## src/rtl/feeder_pkg.sv

```systemverilog
// Shared state encoding, default widths and start-pulse length for sample_feeder.
package feeder_pkg;
  localparam int DEPTH_DEF    = 51;
  localparam int X_W_DEF      = 7;
  localparam int T_W_DEF      = 2;
  localparam int N_W_DEF      = 32;
  localparam int E_W_DEF      = 8;
  localparam int START_CYCLES = 2;

  typedef enum logic [1:0] {
    IDLE   = 2'd0,
    START  = 2'd1,
    FEED   = 2'd2,
    FINISH = 2'd3
  } state_t;
endpackage

```

## src/rtl/sample_feeder_if.sv

```systemverilog
// Feeder-to-neuron link: start handshake, sample/target/parameter buses and the neuron's done.
interface sample_feeder_if
  import feeder_pkg::*;
#(
  parameter int X_W = X_W_DEF,
  parameter int T_W = T_W_DEF,
  parameter int N_W = N_W_DEF
) ();
  logic           start;
  logic [X_W-1:0] X1Bus;
  logic [X_W-1:0] X2Bus;
  logic [T_W-1:0] tBus;
  logic [N_W-1:0] nBus;
  logic           neuron_done;

  modport master (output start, X1Bus, X2Bus, tBus, nBus, input neuron_done);
  modport slave  (input start, X1Bus, X2Bus, tBus, nBus, output neuron_done);
endinterface

```

## src/rtl/sample_ram.sv

```systemverilog
// Sample register file: one synchronous write port, one asynchronous read port, storage not reset.
module sample_ram #(
  parameter int DEPTH = 51,
  parameter int W     = 16,
  parameter int AW    = 6
) (
  input  logic          i_clk,
  input  logic          i_we,
  input  logic [AW-1:0] i_waddr,
  input  logic [W-1:0]  i_wdata,
  input  logic [AW-1:0] i_raddr,
  output logic [W-1:0]  o_rdata
);
  logic [W-1:0] r_mem [DEPTH];

  always_ff @(posedge i_clk) begin
    if (i_we) r_mem[i_waddr] <= i_wdata;
  end

  assign o_rdata = r_mem[i_raddr];
endmodule

```

## src/rtl/sample_feeder.sv

```systemverilog
// Buffers labelled samples and streams them to the neuron epoch after epoch until done or the epoch limit.
// Build option FEEDER_ROTATE_EN: each epoch starts at index (epoch mod count) instead of index 0.
module sample_feeder
  import feeder_pkg::*;
#(
  parameter int DEPTH = DEPTH_DEF,
  parameter int X_W   = X_W_DEF,
  parameter int T_W   = T_W_DEF,
  parameter int N_W   = N_W_DEF,
  parameter int E_W   = E_W_DEF,
  localparam int CW   = $clog2(DEPTH + 1)
) (
  input  logic            clk,
  input  logic            rst_n,
  input  logic            wr_en,
  input  logic [X_W-1:0]  wr_x1,
  input  logic [X_W-1:0]  wr_x2,
  input  logic [T_W-1:0]  wr_t,
  input  logic            clear,
  input  logic            go,
  input  logic [N_W-1:0]  n_cfg,
  input  logic [E_W-1:0]  max_epochs,
  sample_feeder_if.master nrn,
  output logic            busy,
  output logic            finished,
  output logic [CW-1:0]   count,
  output logic            full,
  output logic [E_W-1:0]  epoch
);
  localparam int SW = 2 * X_W + T_W;
  localparam logic [CW-1:0] ONE = CW'(1);

  state_t         r_state;
  logic [1:0]     r_scnt;
  logic [CW-1:0]  r_count;
  logic [CW-1:0]  r_idx;
  logic [CW-1:0]  r_pos;
  logic [E_W-1:0] r_epoch;
  logic           r_start;
  logic           r_finished;
  logic [X_W-1:0] r_x1;
  logic [X_W-1:0] r_x2;
  logic [T_W-1:0] r_t;
  logic [N_W-1:0] r_n;

  logic           w_full;
  logic           w_we;
  logic           w_last;
  logic           w_stop;
  logic [E_W-1:0] w_ep_inc;
  logic [CW-1:0]  w_idx_inc;
  logic [CW-1:0]  w_base_nxt;
  logic [CW-1:0]  w_rd_addr;
  logic [SW-1:0]  w_rd_data;

  assign w_full    = (r_count == CW'(DEPTH));
  assign w_we      = (r_state == IDLE) && wr_en && !clear && !w_full;
  assign w_last    = (r_pos == r_count - ONE);
  assign w_ep_inc  = (&r_epoch) ? r_epoch : r_epoch + E_W'(1);
  assign w_stop    = (max_epochs != '0) && (w_ep_inc == max_epochs);
  assign w_idx_inc = (r_idx == r_count - ONE) ? '0 : r_idx + ONE;

`ifdef FEEDER_ROTATE_EN
  // r_base tracks epoch mod count; it freezes once the epoch counter saturates.
  logic [CW-1:0] r_base;
  assign w_base_nxt = (&r_epoch) ? r_base : ((r_base == r_count - ONE) ? '0 : r_base + ONE);

  always_ff @(posedge clk or negedge rst_n) begin
    if (!rst_n)                                       r_base <= '0;
    else if (r_state == IDLE && go)                   r_base <= '0;
    else if (r_state == FEED && !nrn.neuron_done && w_last) r_base <= w_base_nxt;
  end
`else
  assign w_base_nxt = '0;
`endif

  // Address of the sample to present on the next edge; START always leads into index 0.
  assign w_rd_addr = (r_state == FEED) ? (w_last ? w_base_nxt : w_idx_inc) : '0;

  sample_ram #(.DEPTH(DEPTH), .W(SW), .AW(CW)) u_ram (
    .i_clk   (clk),
    .i_we    (w_we),
    .i_waddr (r_count),
    .i_wdata ({wr_x1, wr_x2, wr_t}),
    .i_raddr (w_rd_addr),
    .o_rdata (w_rd_data)
  );

  always_ff @(posedge clk or negedge rst_n) begin
    if (!rst_n) begin
      r_state    <= IDLE;
      r_scnt     <= '0;
      r_count    <= '0;
      r_idx      <= '0;
      r_pos      <= '0;
      r_epoch    <= '0;
      r_start    <= 1'b0;
      r_finished <= 1'b0;
      r_x1       <= '0;
      r_x2       <= '0;
      r_t        <= '0;
      r_n        <= '0;
    end else begin
      r_finished <= 1'b0;
      case (r_state)
        IDLE: begin
          if (clear)     r_count <= '0;
          else if (w_we) r_count <= r_count + ONE;
          if (go) begin
            r_epoch <= '0;
            if (r_count == '0) begin
              r_finished <= 1'b1;
              r_state    <= FINISH;
            end else begin
              r_n     <= n_cfg;
              r_idx   <= '0;
              r_pos   <= '0;
              r_scnt  <= '0;
              r_start <= 1'b1;
              r_state <= START;
            end
          end
        end
        START: begin
          if (r_scnt == 2'(START_CYCLES - 1)) begin
            r_start            <= 1'b0;
            {r_x1, r_x2, r_t}  <= w_rd_data;
            r_idx              <= '0;
            r_pos              <= '0;
            r_state            <= FEED;
          end else begin
            r_scnt <= r_scnt + 2'd1;
          end
        end
        FEED: begin
          if (nrn.neuron_done || (w_last && w_stop)) begin
            if (!nrn.neuron_done) r_epoch <= w_ep_inc;
            {r_x1, r_x2, r_t} <= '0;
            r_finished        <= 1'b1;
            r_state           <= FINISH;
          end else begin
            {r_x1, r_x2, r_t} <= w_rd_data;
            if (w_last) begin
              r_epoch <= w_ep_inc;
              r_idx   <= w_base_nxt;
              r_pos   <= '0;
            end else begin
              r_idx   <= w_idx_inc;
              r_pos   <= r_pos + ONE;
            end
          end
        end
        FINISH:  r_state <= IDLE;
        default: r_state <= IDLE;
      endcase
    end
  end

  assign nrn.start = r_start;
  assign nrn.X1Bus = r_x1;
  assign nrn.X2Bus = r_x2;
  assign nrn.tBus  = r_t;
  assign nrn.nBus  = r_n;
  assign busy      = (r_state != IDLE);
  assign finished  = r_finished;
  assign count     = r_count;
  assign full      = w_full;
  assign epoch     = r_epoch;
endmodule

```

## src/flat_wrapper.sv

```systemverilog
// flat-port wrapper written by rule: the top's interface ports become plain ports
module sample_feeder_flat import feeder_pkg::*;
#(
  parameter int DEPTH = DEPTH_DEF,
  parameter int X_W   = X_W_DEF,
  parameter int T_W   = T_W_DEF,
  parameter int N_W   = N_W_DEF,
  parameter int E_W   = E_W_DEF,
  localparam int CW   = $clog2(DEPTH + 1)
)
  (clk, rst_n, wr_en, wr_x1, wr_x2, wr_t, clear, go, n_cfg, max_epochs, busy, finished, count, full, epoch, nrn_start, nrn_X1Bus, nrn_X2Bus, nrn_tBus, nrn_nBus, nrn_neuron_done);
  sample_feeder_if #(.X_W(X_W), .T_W(T_W), .N_W(N_W)) nrn_i ();
  input  logic clk;
  input  logic rst_n;
  input  logic wr_en;
  input  logic [X_W-1:0] wr_x1;
  input  logic [X_W-1:0] wr_x2;
  input  logic [T_W-1:0] wr_t;
  input  logic clear;
  input  logic go;
  input  logic [N_W-1:0] n_cfg;
  input  logic [E_W-1:0] max_epochs;
  output logic busy;
  output logic finished;
  output logic [CW-1:0] count;
  output logic full;
  output logic [E_W-1:0] epoch;
  output wire logic [$bits(nrn_i.start)-1:0] nrn_start;
  output wire logic [$bits(nrn_i.X1Bus)-1:0] nrn_X1Bus;
  output wire logic [$bits(nrn_i.X2Bus)-1:0] nrn_X2Bus;
  output wire logic [$bits(nrn_i.tBus)-1:0] nrn_tBus;
  output wire logic [$bits(nrn_i.nBus)-1:0] nrn_nBus;
  input wire logic [$bits(nrn_i.neuron_done)-1:0] nrn_neuron_done;
  assign nrn_start = nrn_i.start;
  assign nrn_X1Bus = nrn_i.X1Bus;
  assign nrn_X2Bus = nrn_i.X2Bus;
  assign nrn_tBus = nrn_i.tBus;
  assign nrn_nBus = nrn_i.nBus;
  assign nrn_i.neuron_done = nrn_neuron_done;
  sample_feeder #(.DEPTH(DEPTH), .X_W(X_W), .T_W(T_W), .N_W(N_W), .E_W(E_W)) u_core (.clk(clk), .rst_n(rst_n), .wr_en(wr_en), .wr_x1(wr_x1), .wr_x2(wr_x2), .wr_t(wr_t), .clear(clear), .go(go), .n_cfg(n_cfg), .max_epochs(max_epochs), .nrn(nrn_i), .busy(busy), .finished(finished), .count(count), .full(full), .epoch(epoch));
endmodule
```

## config.mk

```make
export PLATFORM = ihp-sg13g2
export DESIGN_NAME = sample_feeder_flat
export DESIGN_NICKNAME = d
export VERILOG_FILES = /design/src/rtl/feeder_pkg.sv /design/src/rtl/sample_feeder_if.sv /design/src/rtl/sample_ram.sv /design/src/rtl/sample_feeder.sv /design/src/flat_wrapper.sv
export SDC_FILE = /design/constraint.sdc
export NUM_CORES = 1
export LEC_CHECK = 0
export BUFFER_PORTS_ARGS = -buffer_cell sg13g2_buf_2
export CORE_ASPECT_RATIO = 1.5
export CORE_MARGIN = 22
export CORE_UTILIZATION = 55
export DETAILED_ROUTE_END_ITERATION = 7
export PLACE_DENSITY_LB_ADDON = 0.25
export SLEW_MARGIN = 20
export SYNTH_ARGS = -nofsm -noshare
export SYNTH_HDL_FRONTEND = slang
export SYNTH_SLANG_ARGS = --single-unit
```

## constraint.sdc

```tcl
create_clock -name clk -period 5.8 [get_ports clk]
set_input_delay 1.74 -clock clk [delete_from_list [all_inputs] [get_ports clk]]
set_output_delay 1.74 -clock clk [all_outputs]
set_load 0.1 [all_outputs]
```

==> out/metrics.cfg <==
[clocking]
cts_made_buffers = 129
post-cts-setup-buffers = 0
cts_sinks = 896
cts_max_level = 4
clockRootBuffer = buf_16
insertion_delay_ns = 0.36
cts.repair.resized = 0
cts_tree = built
hold_buffers = 0
clk_path_buf_depth = 3
clkTransAtPathRegs_ns = 0.02

[job]
maxCapViolations = 0

[worst_setup_path]
crit_fanout = 8
path_class = flip-flop to flip-flop
ff2ff_setup_slack_ns = 1.44
crit_path_top_delay_cell = nor3_1
crit_arrival_ns = 4.58
crit_top_cell = buf_1
ff2ff_path_depth = 12
required_ns = 6.01
rr_startpoint = u_core.count[0]
critical-path-max-stage-delay_ns = 1.11
timing.rr.end = u_core.nrn.X2Bus[6]
startpoint_type = flip-flop
critical_path.endpoint_type = flip-flop
cp_cell_sequence = buf_1 > nor4_2 > xor2_1 > a221oi_1 > nor3_2 > buf_1 > nor3_1 > buf_1 > buf_1 > a221oi_1 > nor4_1 > nor3_2

[die]
taps = 0
die_x_um = 355
num_rows = 123
die_y_um = 510
io_pins = 128
start_util_pct = 55.2
core-area_mm2 = 0.144
die_area_mm2 = 0.181

[status]
status = complete, but fails checks
violations = max-fanout violations

[timing]
worst_pin_slew_ns = 1.42
slew_headroom_pct = 43.4
setup_viol = 0
clock.fmax_mhz = 229
setup_ws_ns = 1.44
drv_fanout = 1
final.min_clock_period_ns = 4.36
period_share_pct = 75.2
skew_ns = 0.0195
fin_setup_tns_ns = 0
rsz0062_at_grt = false
slew_violations = 0
final-hold-violation-count = 0

[yosys]
synth_seq_area_share_pct = 55.0
synth_area_mm2 = 0.0798
yosys_warnings = 1
syn_area_per_cell_um2 = 21.4
synth.largest_area_cell = dfrbpq_1
synth_top_area_share_pct = 55.0
synth_cell_types = 37
netlist_instances = 3722
synthTopCellsByArea = dfrbpq_1 55%, mux2_1 21%, o21ai_1 2.7%
ys_ff_latch = 896

[route]
vias = 32100
wire_per_inst_um = 40.3
drt_iter0_markers = 2509
finalWirelength_um = 194000
drc = 0
dr.pass1.iters = 5
avgViaCountPerCell = 6.66
drt.antenna.violating_nets = 0

[global_route]
overflow = 0
grt_max_degree = 17
grt_pass1_wl_um = 274000
grt_usage_pct = 13.7
antenna_found_initial = 0
grt_pass1_vias = 32200

[layout]
num-nets-final = 4884
drive_above_1_share_pct = 5.98
fin_util_pct = 63.6
n_antenna_cell = 0
syn_to_final_growth_pct = 15.1

[power]
p_per_area_mw_per_mm2 = 197
p_leak_nw = 3840
ir_drop_uv = 6350

[placed_design]
dp_slack_ns = 1.62
port_buffers = 127
place_hpwl_um = 152000
routabilityCongestion = 0.562

[worst_hold_path]
holdPathStages = 1
hold_path.startpoint = u_core.r_scnt[1]
holdCritPathClass = flip-flop to flip-flop
hold_end = u_core.r_scnt[1]

==> synthesized netlist by cell type <==
master,count
mux2_1,932
dfrbpq_1,896
nand2_1,248
o21ai_1,236
buf_1,220
buf_2,133
nor2_1,112
a21oi_1,108
a221oi_1,107
nand3_1,105
inv_1,85
nand2b_1,59
nor3_1,49
nor4_1,48
buf_4,46
and2_1,43
mux4_1,33
a22oi_1,29
buf_8,29
nand4_1,28
nor2b_1,23
a21o_1,22
or2_1,19
and4_1,17
xnor2_1,16
or4_1,13
nor4_2,11
nand3b_1,10
or3_1,10
xor2_1,10
nor3_2,9
and3_1,6
a21oi_2,3
nor2_2,3
nand2_2,2
buf_16,1
tiehi,1
==> routing by layer <==
| layer | track usage (%) | wire, um | vias up |
|---|---|---|---|
| Metal1 | - | - | 15300 |
| Metal3 | 20.9 | 82500 | 1564 |
| Metal4 | 2.58 | 17800 | 60 |
| Metal2 | 32.8 | 93300 | 15200 |
| Metal5 | 0.0262 | 558 | - |
==> cell usage in the layout (no fill, tap or decap), types with 59 or more instances in the layout <==
cell type and n:
o21ai_1 236, nor2_1 112, buf_1 452, nand2_1 248
dfrbpq_1 896, inv_1 85, nand3_1 105, a221oi_1 107
tiehi 816, a21oi_1 108, nand2b_1 59, buf_16 129
buf_2 131, mux2_1 932
==> critical path, delay by kind of cell (launching register included) <==
kind	cells	cell delay, ns
xor+xnor	1	0.12
compound gates	2	0.62
simple gates	5	2.26
flops	1	0.21
buf+inv	4	1.00
==> power breakdown <==
part           internal [mW]  switching (mW)
logic                   1.11            2.65
clock network           3.23            1.80
registers               9.06           0.212
total                   13.4            4.66
==> stage by stage <==
step	std cells	cell area, um^2	power (mW)	hold WS, ns
after global routing	4820	91800	18.5	0.312
after global placement	4691	86000	13.0	0.282
after detailed placement	4691	86000	13.0	0.291
after CTS	4820	91800	18.0	0.298
final	4820	91800	18.1	0.298
after floorplan	4537	85700	11.8	0.265
==> worst max path at each step <==
| stage | start | slack [ns] | to |
|---|---|---|---|
| 2_1_floorplan | u_core.count[1] | 2.42 | full |
| 3_3_place_gp | u_core.count[0] | 1.68 | u_core.nrn.X2Bus[6] |
| 3_5_place_dp | u_core.count[0] | 1.62 | u_core.nrn.X2Bus[6] |
| 4_1_cts | u_core.count[0] | 1.58 | u_core.nrn.X2Bus[6] |
| 5_1_grt | u_core.count[0] | 1.23 | u_core.nrn.X2Bus[6] |
| 6_report | u_core.count[0] | 1.44 | u_core.nrn.X2Bus[6] |
==> kinds of logic (layout without fill, tap and decap cells) <==
| family | after synthesis | after routing | synth area share (%) |
|---|---|---|---|
| muxes | 965 | 965 | 22.8 |
| DFF | 896 | 896 | 55.0 |
| and+or+nand+nor | 815 | 815 | 9.21 |
| buffers and inverters | 514 | 797 | 5.85 |
| AOI/OAI and AO/OA | 505 | 505 | 6.66 |
| xor gates and xnor gates | 26 | 26 | 0.473 |
| other | 1 | 816 | 0.00910 |
==> registers in the layout, indices dropped and copies added, names as in the netlist <==
signal and count:
u_core.r_scnt 2, u_core.r_idx 6, u_core.u_ram.r_mem 816, u_core.nrn.X1Bus 7, u_core.nrn.nBus 32, u_core.epoch 8
u_core.nrn.tBus 2, u_core.r_pos 6, u_core.count 6, u_core.nrn.start 1, u_core.r_state 2, u_core.nrn.X2Bus 7
u_core.finished 1
==> layout make-up <==
cell class | count | area (um^2)
Fill cell | 6859 | 52600
Clock buffer | 129 | 5850
Timing Repair Buffer | 583 | 4470
Tie cell | 816 | 5920
Sequential cell | 896 | 43900
Multi-Input combinational cell | 2311 | 31200
Inverter | 85 | 463
(Power assumes the default switching activity.)
